This run uses the IHP SG13G2 PDK with a modified .lib file. The gates' delay, capacitance and power values were changed, so the results differ from those of the original IHP SG13G2. The other PDK files (.lef, .gds, wire RC) are unchanged.

File: config.mk
export PLATFORM = ihp-sg13g2
export DESIGN_NAME = cdc_hs_src
export DESIGN_NICKNAME = d
export VERILOG_FILES = /design/src/rtl/cdc_hs_pkg.sv /design/src/rtl/cdc_hs_src_sync.sv /design/src/rtl/cdc_hs_src.sv
export SDC_FILE = /design/constraint.sdc
export NUM_CORES = 1
export LEC_CHECK = 0
export BUFFER_PORTS_ARGS = -buffer_cell sg13g2_buf_4
export CAP_MARGIN = 40
export CORE_MARGIN = 17
export CORE_UTILIZATION = 45
export DETAILED_ROUTE_END_ITERATION = 10
export GPL_TIMING_DRIVEN = 0
export LIB_FILES = /design/modified/sg13g2_stdcell_typ_1p20V_25C.lib
export PLACE_DENSITY = 0.83
export SLEW_MARGIN = 10
export SYNTH_ARGS = -nofsm -noshare
export SYNTH_HDL_FRONTEND = slang
export SYNTH_SLANG_ARGS = --single-unit
File: constraint.sdc
create_clock -name clk -period 1.27 [get_ports clk]
set_input_delay 0.127 -clock clk [delete_from_list [all_inputs] [get_ports clk]]
set_output_delay 0.127 -clock clk [all_outputs]
set_load 0.02 [all_outputs]
File: src/rtl/cdc_hs_pkg.sv
// Shared state type, default parameters and sizing helper for the handshake source.
package cdc_hs_pkg;

    typedef enum logic [1:0] {
        IDLE    = 2'd0,
        REQ     = 2'd1,
        RELEASE = 2'd2
    } cdc_hs_state_e;

    localparam int unsigned DefaultDw       = 32;
    localparam int unsigned DefaultNsync    = 2;
    localparam int unsigned DefaultToCycles = 1023;

    // Counter width able to represent 0..cycles inclusive.
    function automatic int unsigned to_cnt_width(input int unsigned cycles);
        return (cycles < 1) ? 1 : $clog2(cycles + 1);
    endfunction

endpackage

File: src/rtl/cdc_hs_src_sync.sv
// Multi-flop level synchronizer for a single asynchronous bit, reset to 0.
module cdc_hs_src_sync
    import cdc_hs_pkg::*;
#(
    parameter int unsigned NSYNC = DefaultNsync
) (
    input  logic clk,
    input  logic rst_n,
    input  logic d,
    output logic q
);

    logic [NSYNC-1:0] sync_q;

    always_ff @(posedge clk or negedge rst_n) begin
        if (!rst_n) begin
            sync_q <= '0;
        end else begin
            sync_q <= {sync_q[NSYNC-2:0], d};
        end
    end

    assign q = sync_q[NSYNC-1];

endmodule

File: src/rtl/cdc_hs_src.sv
// Source side of a 4-phase req/ack clock-domain crossing with registered payload.
// Define CDC_HS_TIMEOUT_EN to add the handshake timeout counter and sticky err_timeout.
module cdc_hs_src
    import cdc_hs_pkg::*;
#(
    parameter int unsigned DW        = DefaultDw,
    parameter int unsigned NSYNC     = DefaultNsync,
    parameter int unsigned TO_CYCLES = DefaultToCycles
) (
    input  logic          clk,
    input  logic          rst_n,
    input  logic          s_valid,
    output logic          s_ready,
    input  logic [DW-1:0] s_data,
    output logic          x_req,
    output logic [DW-1:0] x_data,
    input  logic          x_ack,
    output logic          busy,
    input  logic          err_clr,
    output logic          err_timeout
);

    cdc_hs_state_e state_q, state_d;
    logic          ack_s;
    logic          xfer;
    logic          timeout;
    logic          x_req_q, x_req_d;
    logic [DW-1:0] x_data_q, x_data_d;

    cdc_hs_src_sync #(
        .NSYNC(NSYNC)
    ) u_ack_sync (
        .clk  (clk),
        .rst_n(rst_n),
        .d    (x_ack),
        .q    (ack_s)
    );

    assign xfer = s_valid && s_ready;

`ifdef CDC_HS_TIMEOUT_EN
    localparam int unsigned CntW = to_cnt_width(TO_CYCLES);
    localparam logic [CntW-1:0] CntLast = CntW'(TO_CYCLES - 1);

    logic [CntW-1:0] cnt_q, cnt_d;
    logic            err_q, err_d;

    // Fires on the edge that would bring the count of busy cycles up to TO_CYCLES.
    assign timeout = (state_q != IDLE) && (cnt_q == CntLast);

    always_comb begin
        cnt_d = '0;
        if (state_q != IDLE && state_d == state_q) begin
            cnt_d = cnt_q + 1'b1;
        end
    end

    // Set has priority over clear.
    always_comb begin
        err_d = err_q;
        if (timeout) begin
            err_d = 1'b1;
        end else if (err_clr) begin
            err_d = 1'b0;
        end
    end

    always_ff @(posedge clk or negedge rst_n) begin
        if (!rst_n) begin
            cnt_q <= '0;
            err_q <= 1'b0;
        end else begin
            cnt_q <= cnt_d;
            err_q <= err_d;
        end
    end

    assign err_timeout = err_q;
`else
    localparam int unsigned unused_to_cycles = TO_CYCLES;
    logic unused_err_clr;

    assign unused_err_clr = err_clr;
    assign timeout        = 1'b0;
    assign err_timeout    = 1'b0;
`endif

    always_ff @(posedge clk or negedge rst_n) begin
        if (!rst_n) begin
            state_q  <= IDLE;
            x_req_q  <= 1'b0;
            x_data_q <= '0;
        end else begin
            state_q  <= state_d;
            x_req_q  <= x_req_d;
            x_data_q <= x_data_d;
        end
    end

    always_comb begin
        state_d = state_q;
        case (state_q)
            IDLE:    if (xfer)   state_d = REQ;
            REQ:     if (ack_s)  state_d = RELEASE;
            RELEASE: if (!ack_s) state_d = IDLE;
            default:             state_d = IDLE;
        endcase
        if (timeout) begin
            state_d = IDLE;
        end
    end

    // Payload only loads on acceptance, so it holds for the whole handshake.
    always_comb begin
        x_req_d  = x_req_q;
        x_data_d = x_data_q;
        if (state_q == IDLE && xfer) begin
            x_req_d  = 1'b1;
            x_data_d = s_data;
        end else if (state_q == REQ && ack_s) begin
            x_req_d = 1'b0;
        end
        if (timeout) begin
            x_req_d = 1'b0;
        end
    end

    always_comb begin
        s_ready = (state_q == IDLE) && !ack_s;
        busy    = (state_q != IDLE);
    end

    assign x_req  = x_req_q;
    assign x_data = x_data_q;

endmodule

File: ihp-sg13g2_excerpts/config.mk
# Some lines of ihp-sg13g2/config.mk
# The design's config.mk overrides what is set with ?=.
export DONT_USE_CELLS += \
sg13g2_lgcp_1 \
sg13g2_sighold \
sg13g2_slgcp_1 \
sg13g2_dfrbp_2
export CORE_MARGIN ?= 17.5
export PLACE_DENSITY ?= 0.65
export MIN_ROUTING_LAYER    ?= Metal2
export MAX_ROUTING_LAYER    ?= Metal5
File: ihp-sg13g2_excerpts/tech.lef
# Some lines of ihp-sg13g2/lef/sg13g2_tech.lef
LAYER Metal2
  TYPE ROUTING ;
  DIRECTION VERTICAL ;
  PITCH 0.48 ;
  WIDTH 0.20 ;
END Metal2
LAYER Metal3
  TYPE ROUTING ;
  DIRECTION HORIZONTAL ;
  PITCH 0.42 ;
  WIDTH 0.20 ;
END Metal3
LAYER Metal4
  TYPE ROUTING ;
  DIRECTION VERTICAL ;
  PITCH 0.48 ;
  WIDTH 0.20 ;
END Metal4
LAYER Metal5
  TYPE ROUTING ;
  DIRECTION HORIZONTAL ;
  PITCH 0.42 ;
  WIDTH 0.20 ;
END Metal5
# Some lines of ihp-sg13g2/lef/sg13g2_stdcell.lef
SITE CoreSite
  CLASS CORE ;
  SIZE 0.48 BY 3.78 ;
END CoreSite
File: ihp-sg13g2_excerpts/setRC.tcl
# Some lines of ihp-sg13g2/setRC.tcl
# kohm/um and pF/um, for estimates until the routed wires are extracted.
set_layer_rc -layer Metal2 -resistance 2.53519E-03 -capacitance 1.69121E-04
set_layer_rc -layer Metal3 -resistance 1.54329E-03 -capacitance 1.82832E-04
set_layer_rc -layer Metal4 -resistance 6.31424E-04 -capacitance 1.66454E-04
set_layer_rc -layer Metal5 -resistance 6.84051E-04 -capacitance 8.57431E-05
set_wire_rc -signal -resistance 2.07259E-03 -capacitance 1.73072E-04
set_wire_rc -clock -resistance 2.48603E-03 -capacitance 1.44812E-04
File: ihp-sg13g2_excerpts/modified/cells.lib
/* modified .lib: these are not the original PDK's values */
/* An excerpt, not the whole library; the values are the modified ones that the flow read. Cells:
   for some kinds of gate, the type with the most instances after synthesis of run 1. It also covers
   part of the worst setup path after layout of run 1. Some of that path's arcs have their delay
   table, with only the index points near the path's slews and loads. Of an arc's conditions, only
   those that set its delay on the path are kept. Further tables are examples, with their first few
   index points only. Other cells, attributes and tables are omitted. */
/* /design/modified/sg13g2_stdcell_typ_1p20V_25C.lib (modified) */
library (sg13g2_stdcell_typ_1p20V_25C) {
  delay_model : table_lookup;
  capacitive_load_unit (1,pf);
  leakage_power_unit : "1pW";
  time_unit : "1ns";
  voltage_unit : "1V";
  nom_voltage : 1.2;
  power_lut_template (POWER_7x7ds1) {
    variable_1 : input_transition_time;
    variable_2 : total_output_net_capacitance;
  }
  lu_table_template (TIMING_DELAY_7x7ds1) {
    variable_1 : input_net_transition;
    variable_2 : total_output_net_capacitance;
  }
  power_lut_template (passive_POWER_7x1ds1) {
    variable_1 : input_transition_time;
  }
  cell (sg13g2_a21oi_1) {
    area : 9.072;
    cell_leakage_power : 114.477;
    pin (Y) {
      direction : "output";
      function : "!((A1*A2)+B1)";
      timing () {
        related_pin : "A1";
        timing_sense : negative_unate;
        timing_type : combinational;
        cell_rise (TIMING_DELAY_7x7ds1) {
          index_1 ("0.0186, 0.0966, 0.174");
          index_2 ("0.001, 0.0234");
          values ( \
            "0.0469102, 0.178703", \
            "0.0726478, 0.211162", \
            "0.0867366, 0.238452" \
          );
        }
      }
    }
    pin (A1) {
      direction : "input";
      capacitance : 0.00253169;
    }
    pin (A2) {
      direction : "input";
      capacitance : 0.00256157;
    }
    pin (B1) {
      direction : "input";
      capacitance : 0.00241776;
    }
  }
  cell (sg13g2_buf_1) {
    area : 7.2576;
    pin (X) {
      direction : "output";
      function : "A";
      timing () {
        related_pin : "A";
        timing_sense : positive_unate;
        timing_type : combinational;
        cell_fall (TIMING_DELAY_7x7ds1) {
          index_1 ("0.0186, 0.0966");
          index_2 ("0.039, 0.0648, 0.108");
          values ( \
            "0.131352, 0.184155, 0.272454", \
            "0.162918, 0.215763, 0.304074" \
          );
        }
      }
    }
    pin (A) {
      direction : "input";
      capacitance : 0.00183335;
    }
  }
  cell (sg13g2_buf_8) {
    area : 23.5872;
    cell_leakage_power : 1115.23;
    pin (X) {
      direction : "output";
      function : "A";
      timing () {
        related_pin : "A";
        timing_sense : positive_unate;
        timing_type : combinational;
        cell_fall (TIMING_DELAY_7x7ds1) {
          index_1 ("0.0966, 0.174");
          index_2 ("0.001, 0.1872");
          values ( \
            "0.0921822, 0.153595", \
            "0.114942, 0.178346" \
          );
        }
      }
      internal_power () {
        related_pin : "A";
        rise_power (POWER_7x7ds1) {
          index_1 ("0.0186, 0.0966, 0.174");
          index_2 ("0.001, 0.1872, 0.312");
          values ( \
            "0.0280486, 0.0312564, 0.0314187", \
            "0.027496, 0.0297158, 0.0304833", \
            "0.0278413, 0.0292512, 0.0294264" \
          );
        }
      }
    }
    pin (A) {
      direction : "input";
      capacitance : 0.00693828;
    }
  }
  cell (sg13g2_dfrbpq_1) {
    area : 48.9888;
    cell_leakage_power : 781.089;
    pin (Q) {
      direction : "output";
      function : "IQ";
      timing () {
        related_pin : "CLK";
        timing_sense : non_unate;
        timing_type : rising_edge;
        cell_fall (TIMING_DELAY_7x7ds1) {
          index_1 ("0.0186, 0.0966");
          index_2 ("0.001, 0.0234");
          values ( \
            "0.0910282, 0.12338", \
            "0.113217, 0.145643" \
          );
        }
      }
    }
    pin (CLK) {
      direction : "input";
      capacitance : 0.00210496;
      internal_power () {
        rise_power (passive_POWER_7x1ds1) {
          index_1 ("0.0186, 0.0966");
          values ( \
            "0.0079537, 0.00767556" \
          );
        }
      }
    }
    pin (D) {
      direction : "input";
      capacitance : 0.00107891;
    }
    pin (RESET_B) {
      direction : "input";
      capacitance : 0.00386586;
    }
    ff (IQ,IQN) {
      clear : "RESET_B'";
      clocked_on : "CLK";
      next_state : "D";
    }
  }
  cell (sg13g2_inv_1) {
    area : 5.4432;
    cell_leakage_power : 124.746;
    pin (Y) {
      direction : "output";
      function : "!(A)";
      timing () {
        related_pin : "A";
        timing_sense : negative_unate;
        timing_type : combinational;
        cell_rise (TIMING_DELAY_7x7ds1) {
          index_1 ("0.0186, 0.0966, 0.174");
          index_2 ("0.001, 0.0234, 0.039");
          values ( \
            "0.0148066, 0.0611258, 0.0922586", \
            "0.02868, 0.0917129, 0.124086", \
            "0.0356107, 0.115942, 0.152091" \
          );
        }
      }
    }
    pin (A) {
      direction : "input";
      capacitance : 0.0029248;
    }
  }
  cell (sg13g2_mux2_1) {
    area : 18.144;
    cell_leakage_power : 317.777;
    pin (X) {
      direction : "output";
      function : "(!S*A0)+(S*A1)";
      timing () {
        related_pin : "S";
        timing_sense : negative_unate;
        timing_type : combinational;
        when : "(A0 * !A1)";
        cell_rise (TIMING_DELAY_7x7ds1) {
          index_1 ("0.0966, 0.174");
          index_2 ("0.001, 0.0234");
          values ( \
            "0.101227, 0.148382", \
            "0.11531, 0.162447" \
          );
        }
      }
      internal_power () {
        related_pin : "S";
        rise_power (POWER_7x7ds1) {
          index_1 ("0.0186, 0.0966");
          index_2 ("0.001, 0.0234");
          values ( \
            "0.00517376, 0.0053907", \
            "0.0051217, 0.00532764" \
          );
        }
      }
    }
    pin (A0) {
      direction : "input";
      capacitance : 0.00222444;
    }
    pin (A1) {
      direction : "input";
      capacitance : 0.00230769;
    }
    pin (S) {
      direction : "input";
      capacitance : 0.00404025;
    }
  }
  cell (sg13g2_nand2_2) {
    area : 10.8864;
    pin (Y) {
      direction : "output";
      function : "!(A*B)";
      timing () {
        related_pin : "B";
        timing_sense : negative_unate;
        timing_type : combinational;
        cell_fall (TIMING_DELAY_7x7ds1) {
          index_1 ("0.0186, 0.0966, 0.174");
          index_2 ("0.001, 0.0468, 0.078");
          values ( \
            "0.0281734, 0.111875, 0.167729", \
            "0.0481786, 0.142929, 0.199383", \
            "0.0594101, 0.169431, 0.228443" \
          );
        }
      }
    }
    pin (A) {
      direction : "input";
      capacitance : 0.00486471;
    }
    pin (B) {
      direction : "input";
      capacitance : 0.00497042;
    }
  }
  cell (sg13g2_nand2b_1) {
    area : 9.072;
    cell_leakage_power : 230.226;
    pin (Y) {
      direction : "output";
      function : "!(!A_N*B)";
    }
    pin (A_N) {
      direction : "input";
      capacitance : 0.0019507;
    }
    pin (B) {
      direction : "input";
      capacitance : 0.00263207;
    }
  }
  cell (sg13g2_nor3_2) {
    area : 16.3296;
    cell_leakage_power : 200.567;
    pin (Y) {
      direction : "output";
      function : "!(A+B+C)";
      timing () {
        related_pin : "A";
        timing_sense : negative_unate;
        timing_type : combinational;
        cell_rise (TIMING_DELAY_7x7ds1) {
          index_1 ("0.0186, 0.0966");
          index_2 ("0.001, 0.0468");
          values ( \
            "0.0698204, 0.274513", \
            "0.0948904, 0.301871" \
          );
        }
      }
    }
    pin (A) {
      direction : "input";
      capacitance : 0.00489574;
    }
    pin (B) {
      direction : "input";
      capacitance : 0.00488903;
    }
    pin (C) {
      direction : "input";
      capacitance : 0.00473607;
    }
  }
  cell (sg13g2_o21ai_1) {
    area : 9.072;
    cell_leakage_power : 211.489;
    pin (Y) {
      direction : "output";
      function : "!((A1+A2)*B1)";
      timing () {
        related_pin : "A1";
        timing_sense : negative_unate;
        timing_type : combinational;
        cell_rise (TIMING_DELAY_7x7ds1) {
          index_1 ("0.0186, 0.0966");
          index_2 ("0.001, 0.0234, 0.039");
          values ( \
            "0.0675099, 0.225863, 0.334294", \
            "0.0963018, 0.258592, 0.367309" \
          );
        }
      }
    }
    pin (A1) {
      direction : "input";
      capacitance : 0.00323669;
    }
    pin (A2) {
      direction : "input";
      capacitance : 0.00320698;
    }
    pin (B1) {
      direction : "input";
      capacitance : 0.00308124;
    }
  }
  cell (sg13g2_or2_2) {
    area : 10.8864;
    cell_leakage_power : 228.642;
    pin (X) {
      direction : "output";
      function : "(A+B)";
      timing () {
        related_pin : "A";
        timing_sense : positive_unate;
        timing_type : combinational;
        cell_rise (TIMING_DELAY_7x7ds1) {
          index_1 ("0.0186, 0.0966, 0.174");
          index_2 ("0.001, 0.0468");
          values ( \
            "0.0692405, 0.143714", \
            "0.112447, 0.18772", \
            "0.141962, 0.219464" \
          );
        }
      }
    }
    pin (A) {
      direction : "input";
      capacitance : 0.00252977;
    }
    pin (B) {
      direction : "input";
      capacitance : 0.00235214;
    }
  }
  cell (sg13g2_tielo) {
    area : 7.2576;
    cell_leakage_power : 80.9872;
    pin (L_LO) {
      direction : "output";
      function : "0";
    }
  }
}
(results with the modified .lib)
# After elaboration in Yosys (flattened, before gate mapping)
# Cells that the tools add are included.
totals:
  mem_bits_ro: 0
  reg_bits: 37
  mem_bits_rw: 0
  latch_bits: 0
  word_cells: 24
  input_bits: 37
  memories: 0
classes:
  mux: 6
  magnitude_cmp: 0
  add_sub_neg: 0
  bitwise: 0
  div: 0
  reduce_logical: 9
  n_mul: 0
  n_shift: 0
  n_eq_ne: 5
ops:
  columns: ["cell", "n"]
  rows:
  - ["2-to-1 mux 2 bit", 3]
  - ["one-hot mux 2 bit (3 select lines)", 1]
  - ["logical AND 1 bit", 4]
  - ["inequality test 2 bit (second input constant)", 2]
  - ["nonzero test 2 bit", 2]
  - ["AND reduction 3 bit", 1]
  - ["== test 2 x 1 -> 1 bit (second input constant)", 1]
  - ["== test 2 bit (second input constant)", 1]
  - ["zero test 2 bit", 1]
  - ["2-to-1 mux 1 bit", 2]
  - ["inequality test 2 x 1 -> 1 bit (second input constant)", 1]
  - ["zero test 1 bit", 1]

# Logic depth before layout (Yosys ltp)
# Gate-level depths: netlist of run 1.
depth:
  depth_word: 5
  ltp_mapped: 4

# By module
# Synthesis of run 1 repeated with hierarchy kept, for this count alone.
unflattened:
  cells_unflattened: 85
  area_unflattened_um2: 2592.8
by_module_without_submodules:
  columns: ["mod", "cells_each", "area_per_inst_um2", "instances", "seq_area_each_um2"]
  rows:
  - ["cdc_hs_src", 83, 2494.8, 1, 1714.6]
  - ["cdc_hs_src_sync", 2, 98.0, 1, 98.0]

# Worst setup path before layout of run 1
# Ideal clock, no wire load.
synth_timing:
  path_type: "register to register"
  from: "reg state_q[1]"
  to: "reg x_data_q[0], in the netlist x_data[0]"
  setup_slack_ps: 587
  n_path_buf: 1
  arrival_ps: 615
  period_less_slack_ps: 683
  setup_ps: 68
  stages_incl_launch_ff: 5
  path_cell_list: "dfrbpq_1 nor3_2 nand2_2 buf_8 mux2_1"
synth_between:
  elab_chain_len: 4
synth_lines:
  columns: ["element", "line_no", "rtl"]
  rows:
  - ["start, declared", "cdc_hs_src.sv:23", "cdc_hs_state_e state_q, state_d;"]
  - ["start signal, assigned", "cdc_hs_src.sv:94", "state_q <= state_d;"]
  - ["zero test 2 bit", "cdc_hs_src.sv:129", "s_ready = (state_q == IDLE) && !ack_s;"]
  - ["logical AND 1 bit", "cdc_hs_src.sv:129", null]
  - ["net s_ready", "cdc_hs_src.sv:13", "output logic s_ready,"]
  - ["logical AND 1 bit", "cdc_hs_src.sv:39", "assign xfer = s_valid && s_ready;"]
  - ["logical AND 1 bit", "cdc_hs_src.sv:117", "if (state_q == IDLE && xfer) begin"]
  - ["end signal, assigned", "cdc_hs_src.sv:96", "x_data_q <= x_data_d;"]
  - ["end, declared", "cdc_hs_src.sv:28", "logic [DW-1:0] x_data_q, x_data_d;"]
# The timed path passes the listed nets, and every way through them passes these cells.
# A chain may end at the register's enable or synchronous reset.

# Final worst setup path of run 1
layout_timing:
  from: "reg state_q[1]"
  to: "reg x_data_q[4], in the netlist x_data[4]"
layout_between:
  elab_chain_len: 4
layout_lines:
  columns: ["element", "line_no"]
  rows:
  - ["zero test 2 bit (*)", "cdc_hs_src.sv:117, cdc_hs_src.sv:129"]
  - ["logical AND 1 bit", "cdc_hs_src.sv:129"]
  - ["logical AND 1 bit", "cdc_hs_src.sv:39"]
  - ["logical AND 1 bit (*)", "cdc_hs_src.sv:117"]
# Mark *: on every way between the ends. The rest lies on a longest branch, timed or not.

# Use of the excerpt's cells after synthesis of run 1
synth_cell_usage:
  columns: ["cell_type", "n", "total_area_um2"]
  rows:
  - ["dfrbpq_1", 37, 1812.6]
  - ["mux2_1", 29, 526.2]
  - ["buf_8", 3, 70.8]
  - ["nand2b_1", 2, 18.1]
  - ["nor3_2", 1, 16.3]
  - ["nand2_2", 1, 10.9]
  - ["or2_2", 1, 10.9]
  - ["a21oi_1", 1, 9.1]
  - ["o21ai_1", 1, 9.1]
  - ["buf_1", 1, 7.3]
  - ["tielo", 1, 7.3]
  - ["inv_1", 1, 5.4]
  - ["other types (4)", 6, 83.5]
  - ["all cells", 85, 2587.3]

# Worst setup path after layout of run 1, arc by arc
# With extracted wires. A load is pins plus wire; the timer also models wire resistance, so a delay can differ from the table's value at that load.
layout_path_start:
  path_type: "register to register"
  launch_clk_at_ns: 0.1881
layout_path_arcs:
  columns: ["cell_type", "pins", "edges", "input_wire_delay_ns", "input_transition_ns", "fanout", "load_cap_pF", "arc_delay_ns"]
  rows:
  - ["dfrbpq_1", "CLK->Q", "rise->fall", 0.0000, 0.0336, 5, 0.0200, 0.1227]
  - ["nor3_2", "A->Y", "fall->rise", 0.0002, 0.0408, 2, 0.0120, 0.1261]
  - ["nand2_2", "B->Y", "rise->fall", 0.0001, 0.1091, 6, 0.0439, 0.1404]
  - ["buf_8", "A->X", "fall->fall", 0.0010, 0.1232, 3, 0.0149, 0.1046]
  - ["buf_1", "A->X", "fall->fall", 0.0001, 0.0230, 8, 0.0474, 0.1499]
  - ["mux2_1", "S->X", "fall->rise", 0.0004, 0.1391, 1, 0.0060, 0.1195]
layout_capture:
  arrival_ns: 0.9532
  t_required_ns: 1.3912
  setup_slack_ns: 0.4380

(results with the modified .lib)
==> results.ini, run 1 <==
[synthesis]
synth.distinct_cells=16
synthesis.area_mm2=0.00259
synth_area_per_cell_um2=30.4
syn_inst=85
syn_nets=122
yosys_warnings=1
ys_seq_area_share_pct=70.1
ys_seq_elements=37

[sta]
tns_ns=0
setup_viol=0
hold_viol_final=0
whs_ns=0.0733
final.period_utilization_pct=65.5
fanout_violations=0
clock_skew_ns=0.00243
rsz0062_at_grt=no
slew_violations=0
period_minus_slack_ns=0.832
fmax_mhz=1200
worst_slew_pin_slew_ns=0.184
slew_headroom_pct=92.6

[placed_design]
hpwl_um=4540
place_inst=164
port_buffers=70
gp_congestion=0.541

[global_route]
grt_max_degree=9
grt_pass1_vias=1028
antenna_found_initial=0
grt_pass1_wl_um=8160
grt-ovfl-total=0
track_usage_pct=6.56

[pwr]
cellLeakagePower_nw=198
p_per_area_mw_per_mm2=657
power_w=0.00253
ir_worst_vdd_v=0.00448

[floorplan]
dieArea_mm2=0.0121
die_width_um=110
rows=19
ios=73
initial_core_util_pct=47.8
die_h_um=110
core_mm2=0.00541
tapCellCount=0

[route]
initialDrtViolationCount=16
ant_nets=0
vias_per_cell=5.34
vias=945
drc=0
routed_wirelength_um=5410
first_pass_iters=4
wire_per_inst_um=30.6

[setup_path]
critPathCapture=x_data[4]
start_kind=flip-flop
path_class=reg2reg
crit_path_max_fanout=8
r2r-end=x_data[4]
crit_path_end_kind=flip-flop
crit_start=state_q[1]
cp_data_arrival_time_ns=0.95
r2r_cells=5
worst_r2r_startpoint=state_q[1]
required_ns=1.39
reg2reg_slack_ns=0.44

[worst_hold_path]
hold_path_class=in2reg
holdPathStages=2

[final_layout]
drive_above_1_share_pct=51.4
utilization_pct=71.0
finalNonFillerCells=177
fin_nets=213
diodes=0
area_delta_synth_final_pct=48.5
fill_cells=228

[clock_tree]
post_cts.repair.setup_buffers=0
insertion_delay_ns=0.19
cts_max_path_buffers=2
cts_tree=built
cts-htree-levels=3
clk_pin_slew_ns=0.03
cts_resized=0
cts-root-buf=buf_4
clock_sinks=37
cts_buffers=9

[outcome]
status=finished clean

[flow_run]
maxCapViolations=0

## routing by layer
layer	routed length (µm)	part of all wire [%]	global-route usage, %	vias to the layer above
Metal5	0	0	0	-
Metal4	14	0.26	0	0
Metal3	2250	41	9.47	4
Metal2	3150	58	17.9	429
Metal1	-	-	-	512
## worst min-delay path by stage
stage | startpoint | end | slack [ns]
finish | s_data[0] | x_data[0] | 0.07
global route | s_data[8] | x_data[8] | 0.05
CTS | x_ack | u_ack_sync.sync_q[0] | 0.003
detailed placement | u_ack_sync.sync_q[0] | u_ack_sync.sync_q[1] | 0.11
global placement | u_ack_sync.sync_q[0] | u_ack_sync.sync_q[1] | 0.11
floorplan | u_ack_sync.sync_q[0] | u_ack_sync.sync_q[1] | 0.11
## cells in the mapped netlist
library cell / instances / share of area [%]
nor3_2: 1 / 0.63
nand2b_1: 2 / 0.70
inv_1: 1 / 0.21
mux2_1: 29 / 20
a21oi_1: 1 / 0.35
nor3_1: 1 / 0.35
nand2_1: 1 / 0.28
buf_8: 3 / 2.7
nand2_2: 1 / 0.42
mux2_2: 3 / 2.3
o21ai_1: 1 / 0.35
or2_2: 1 / 0.42
nor2_1: 1 / 0.28
buf_1: 1 / 0.28
dfrbpq_1: 37 / 70
tielo: 1 / 0.28
## final cells by class
| cell class | count | area, µm² | share of cell area (%) |
|---|---|---|---|
| Buffer | 4 | 78.0 | 2.03 |
| Clock buffer | 12 | 158 | 4.11 |
| Inverter | 1 | 5.44 | 0.142 |
| Multi-Input combinational cell | 42 | 684 | 17.8 |
| Sequential cell | 37 | 1810 | 47.2 |
| Tie cell | 1 | 7.26 | 0.189 |
| Timing Repair Buffer | 80 | 1100 | 28.6 |
## registers in the layout (all words and copies together) (netlist names)
name               flops
state_q                2
u_ack_sync.sync_q      2
x_data                32
x_req                  1
## power breakdown
group | switching (W) | internal [W] | total (W)
Combinational | 0.000304 | 0.000319 | 0.000623
Clock | 0.000219 | 0.000231 | 0.000450
Sequential | 0.0000842 | 0.00137 | 0.00145
Total | 0.000608 | 0.00192 | 0.00253
## through the flow
stage          worst slack (ns)  instance area (µm²)
2_1_floorplan             0.587                 2590
3_3_place_gp              0.638                 3600
3_5_place_dp              0.436                 3670
4_1_cts                   0.428                 3830
5_1_grt                   0.383                 3840
6_report                  0.438                 3840
## cell families (layout without fill, tap and decap cells)
group | Yosys count | in the layout | synth area share (%)
muxes | 32 | 32 | 22.7
DFF | 37 | 37 | 70.1
and+or+nand+nor | 8 | 8 | 3.09
AOI/OAI and AO/OA | 2 | 2 | 0.701
buffers and inverters | 5 | 97 | 3.23
other | 1 | 1 | 0.281
## repair_timing
| item | CTS | global route |
|---|---|---|
| hold endpoints to repair | 0 | 1 |
| endpoints found under the setup margin | 0 | 0 |
| hold buffers | 0 | 1 |
## critical path, stage by stage, from the launching register on
cell and delay, ns:
dfrbpq_1 0.12, nor3_2 0.13, nand2_2 0.14, buf_8 0.10, buf_1 0.15, mux2_1 0.12
## layout by cell type (no fill, tap or decap), drive strengths merged
| cell type | instances |
|---|---|
| o21ai | 1 |
| a21oi | 1 |
| tielo | 1 |
| dfrbpq | 37 |
| nand2 | 2 |
| buf | 95 |
| or2 | 1 |
| mux2 | 32 |
| nor3 | 2 |
| nand2b | 2 |
| dlygate4sd3 | 1 |
| inv | 1 |
| nor2 | 1 |
Note: power is estimated with default switching activity, not from simulation.
==> run 2, diff against run 1 <==
- clock period: 1.27 -> 0.8 ns (I/O delays scaled with it)
(results with the modified .lib)
==> results.ini, run 2 (synthesis results as in run 1) <==
[floorplan]
die_width_um=110
dieArea_mm2=0.0121
tapCellCount=0
die_h_um=110
rows=19
core_mm2=0.00541
initial_core_util_pct=47.8
ios=73

[final_layout]
largest_reg_flops=32
drive_above_1_share_pct=52.8
fin_nets=214
utilization_pct=71.2
fill_cells=229
diodes=0
area_delta_synth_final_pct=49.0
fin_area_mm2=0.00386
final_common_cell=buf_4
mostFrequentLayoutCells=buf_4 (79), dfrbpq_1 (37), mux2_1 (29)

[sta]
setup_ws_ns=0.0594
period_minus_slack_ns=0.741
fanout_violations=0
setup_viol=0
slew_headroom_pct=93.3
tns_ns=0
rsz0062_at_grt=no
fmax_mhz=1350
slew_violations=0
final.period_utilization_pct=92.6
worst_slew_pin_slew_ns=0.167
clock_skew_ns=0.00291
hold_viol_final=0

[placed_design]
port_buffers=70
gp_congestion=0.541
place_area_mm2=0.00367
pre_cts_slack_ns=-0.0343
hpwl_um=4540

[clock_tree]
cts_max_path_buffers=2
cts-root-buf=buf_4
insertion_delay_ns=0.19
cts-htree-levels=3
cts_buffers=9
clock_sinks=37
clk_pin_slew_ns=0.03
cts_tree=built

[global_route]
track_usage_pct=6.57
grt-ovfl-total=0
grt_pass1_wl_um=8180
grt_max_degree=9
antenna_found_initial=0
grt_pass1_vias=1035

[route]
vias=954
routed_wirelength_um=5430
initialDrtViolationCount=19
wire_per_inst_um=30.5
drc=0
first_pass_iters=4
ant_nets=0
vias_per_cell=5.36

[flow_run]
maxCapViolations=0

[setup_path]
critPathCapture=x_data[4]
reg2reg_slack_ns=0.06
crit_path_max_fanout=8
crit_path_cell_trace=nor3_2 > nand2_2 > buf_8 > buf_2 > mux2_1
slowest_stage=nor3_2
cp_data_arrival_time_ns=0.86
r2r-end=x_data[4]
crit_start=state_q[1]
cp_top_family=simple AND/OR/NAND/NOR gates
max_stage_delay_ns=0.13
crit_path_end_kind=flip-flop
worst_r2r_startpoint=state_q[1]
critPathBufInv=2
path_class=reg2reg
start_kind=flip-flop
required_ns=0.92
path_depth=5
r2r_cells=5

[pwr]
power_w=0.00402
cellLeakagePower_nw=197
p_per_area_mw_per_mm2=1040
ir_worst_vdd_v=0.00712

[worst_hold_path]
hold_start=s_data[0]
hold_path_class=in2reg

[outcome]
status=finished clean

==> run 2: cell count changes in the layout (fill, tap and decap cells not counted) <==
cell	previous run	this run
buf_1	10	8
buf_2	3	6
==> run 2: final cells by class <==
type / instances / area (µm²) / share of cell area, %
multi-input combinational: 42 / 684 / 17.7
inverter: 1 / 5.44 / 0.141
timing repair buffer: 81 / 1110 / 28.8
clock buffer: 12 / 158 / 4.09
tie: 1 / 7.26 / 0.188
buffer: 4 / 78.0 / 2.02
sequential: 37 / 1810 / 47.0
==> run 2: stage by stage <==
step                instances  hold WS, ns
floorplan                  85       0.0990
global placement          155        0.107
detailed placement        164        0.111
CTS                       178       0.0215
global route              178      0.00685
finish                    178       0.0263
==> run 2: power by group <==
| part | switching (W) | internal [W] | total [W] |
|---|---|---|---|
| logic | 0.000485 | 0.000509 | 0.000994 |
| registers | 0.000134 | 0.00217 | 0.00231 |
| clock network | 0.000349 | 0.000366 | 0.000716 |
==> run 2: how the worst min path moves through the flow <==
stage	end	slack, ns	depth (start not counted)
after floorplan	u_ack_sync.sync_q[0]	0.1	0
after global placement	u_ack_sync.sync_q[1]	0.11	0
after detailed placement	u_ack_sync.sync_q[1]	0.11	0
after CTS	x_data[0]	0.02	2
after global routing	x_data[8]	0.007	2
final	x_data[0]	0.03	2
==> run 2: routing by layer <==
layer	GRT usage (%)	wire length, µm	vias up
Metal3	9.47	2260	4
Metal4	0	10	0
Metal2	18.0	3160	436
Metal1	-	-	514
Metal5	0	0	-
==> run 2: what timing repair did <==
item | in CTS | in global routing
setup endpoints to repair | 23 | 23
gates resized for setup | 0 | 3
setup buffers | 1 | 0
pin swaps | 1 | 0
hold endpoints to repair | 1 | 0
hold buffers | 1 | 0
==> run 3, diff against run 2 <==
- ABC_AREA: default -> 1
- CTS_CLUSTER_DIAMETER: default -> 60
- PLACE_DENSITY: 0.83 -> 0.82
- TNS_END_PERCENT: default -> 30
(results with the modified .lib)
==> results.ini, run 3 <==
[pwr]
p_per_area_mw_per_mm2=946
ir_worst_vdd_v=0.00589
cellLeakagePower_nw=203

[route]
drc=0
initialDrtViolationCount=29
first_pass_iters=4
vias_per_cell=4.90
vias=1298
ant_nets=0
wire_per_inst_um=22.9
routed_wirelength_um=6060

[global_route]
grt-ovfl-total=0
grt_max_degree=9
grt_pass1_vias=1341
antenna_found_initial=0
grt_pass1_wl_um=9090
track_usage_pct=6.80

[synthesis]
yosysTopAreaCell=dfrbpq_1
synth_top_flop_cell=dfrbpq_1
synth_most_common_cell=nand2_1
synth_common_cells=nand2_1 (67), dfrbpq_1 (37), nand3_1 (33), buf_1 (7), inv_1 (4)
syn_nets=196
yosys_warnings=1
synth.distinct_cells=12
synth_top_area_share_pct=65.3
synth_area_per_cell_um2=17.4
synthesis.area_mm2=0.00277
syn_inst=159
ys_seq_elements=37
ys_top_cells_by_area=dfrbpq_1 (65%), nand2_1 (18%), nand3_1 (11%)
ys_seq_area_share_pct=65.3

[setup_path]
start_kind=flip-flop
cp_data_arrival_time_ns=0.69
required_ns=0.72
path_class=reg2out
crit_path_max_fanout=4
reg2reg_slack_ns=0.04
crit_path_end_kind=primary output

[sta]
worst_slew_pin_slew_ns=0.172
clock_skew_ns=0.00569
slew_violations=0
setup_viol=0
period_minus_slack_ns=0.771
slew_headroom_pct=93.1
fanout_violations=0
final.period_utilization_pct=96.4
hold_viol_final=0
rsz0062_at_grt=yes
fmax_mhz=1300

[final_layout]
drive_above_1_share_pct=37.7
fin_nets=301
final_common_cell=buf_4
finalNonFillerCells=265
largest_reg_flops=32
fin_area_mm2=0.00423
diodes=0
mostFrequentLayoutCells=buf_4 (79), nand2_1 (67), dfrbpq_1 (35)
area_delta_synth_final_pct=52.5
fill_cells=291

[floorplan]
die_width_um=113
tapCellCount=0
die_h_um=113
ios=73
rows=20
dieArea_mm2=0.0127
initial_core_util_pct=47.2
core_mm2=0.00588

[placed_design]
port_buffers=70
hpwl_um=4770
place_inst=244
gp_congestion=0.504
place_area_mm2=0.00390

[clock_tree]
cts_buffers=9
insertion_delay_ns=0.19
cts_max_path_buffers=2
clock_sinks=37
clk_pin_slew_ns=0.03
cts-root-buf=buf_4
cts_tree=built
cts-htree-levels=3

[outcome]
status=finished clean

[flow_run]
maxCapViolations=0

[worst_hold_path]
hold_path_class=in2reg

## run 3: power breakdown
group,switching [W],internal [W]
combinational,0.000539,0.000464
clock,0.000343,0.000366
sequential,0.000127,0.00216
## run 3: metrics by stage
stage                     setup slack [ns]  TNS (ns)  util, %  power [W]  hold slack, ns
after floorplan                      0.184         0        -    0.00269          0.0990
after global placement              0.0552         0     64.5    0.00322           0.107
after detailed placement           -0.0153   -0.0153     66.3    0.00328           0.108
after CTS                           0.0113         0     69.8    0.00401          0.0190
after global routing               -0.0245   -0.0446     72.0    0.00422         0.00449
final                               0.0289         0     72.0    0.00400          0.0240
## run 3: cells by family after synthesis
group           Yosys count  synth area share [%]
compound gates            1                 0.327
buf+inv                  14                  3.60
other cells               1                 0.262
flops                    37                  65.3
simple gates            106                  30.5
## run 3: worst paths after layout
| path | from | to | depth (start not counted) |
|---|---|---|---|
| max | state_q[1] | s_ready | 6 |
| min | s_data[17] | x_data[17] | 3 |
| max reg2reg | state_q[1] | x_data[31] | 7 |
| min reg2reg | u_ack_sync.sync_q[0] | u_ack_sync.sync_q[1] | 0 |
| max in group asynchronous | rst_n | x_data[26] | 4 |
| min in group asynchronous | rst_n | x_data[9] | 2 |
## run 3: worst max-delay path, cell delays in order (launching register included)
cell and delay [ns]:
dfrbpq_2 0.11, nor2_2 0.09, buf_8 0.09, buf_16 0.06
inv_8 0.01, nor2_2 0.06, buf_8 0.08
## run 3: what timing repair did
action / CTS / global route
setup buffers: 1 / 7
resized for setup: 6 / 14
pin swaps: 1 / 2
hold buffers: 1 / 0
hold endpoints to repair: 1 / 0
setup endpoints to repair: 1 / 26
## run 3: per-layer routing
layer,global-route usage (%),vias to the layer above,routed length (µm)
Metal1,-,748,-
Metal2,18.1,538,3490
Metal3,10.1,12,2470
Metal4,0,0,96
Metal5,0,-,0
## run 3: cell type report
class / instances / area (µm²) / area share, %
tie: 1 / 7.26 / 0.172
timing repair buffer: 94 / 1260 / 29.8
sequential: 37 / 1820 / 42.9
buffer: 10 / 94.3 / 2.23
clock buffer: 12 / 158 / 3.73
multi-input combinational: 107 / 858 / 20.3
inverter: 4 / 34.5 / 0.815
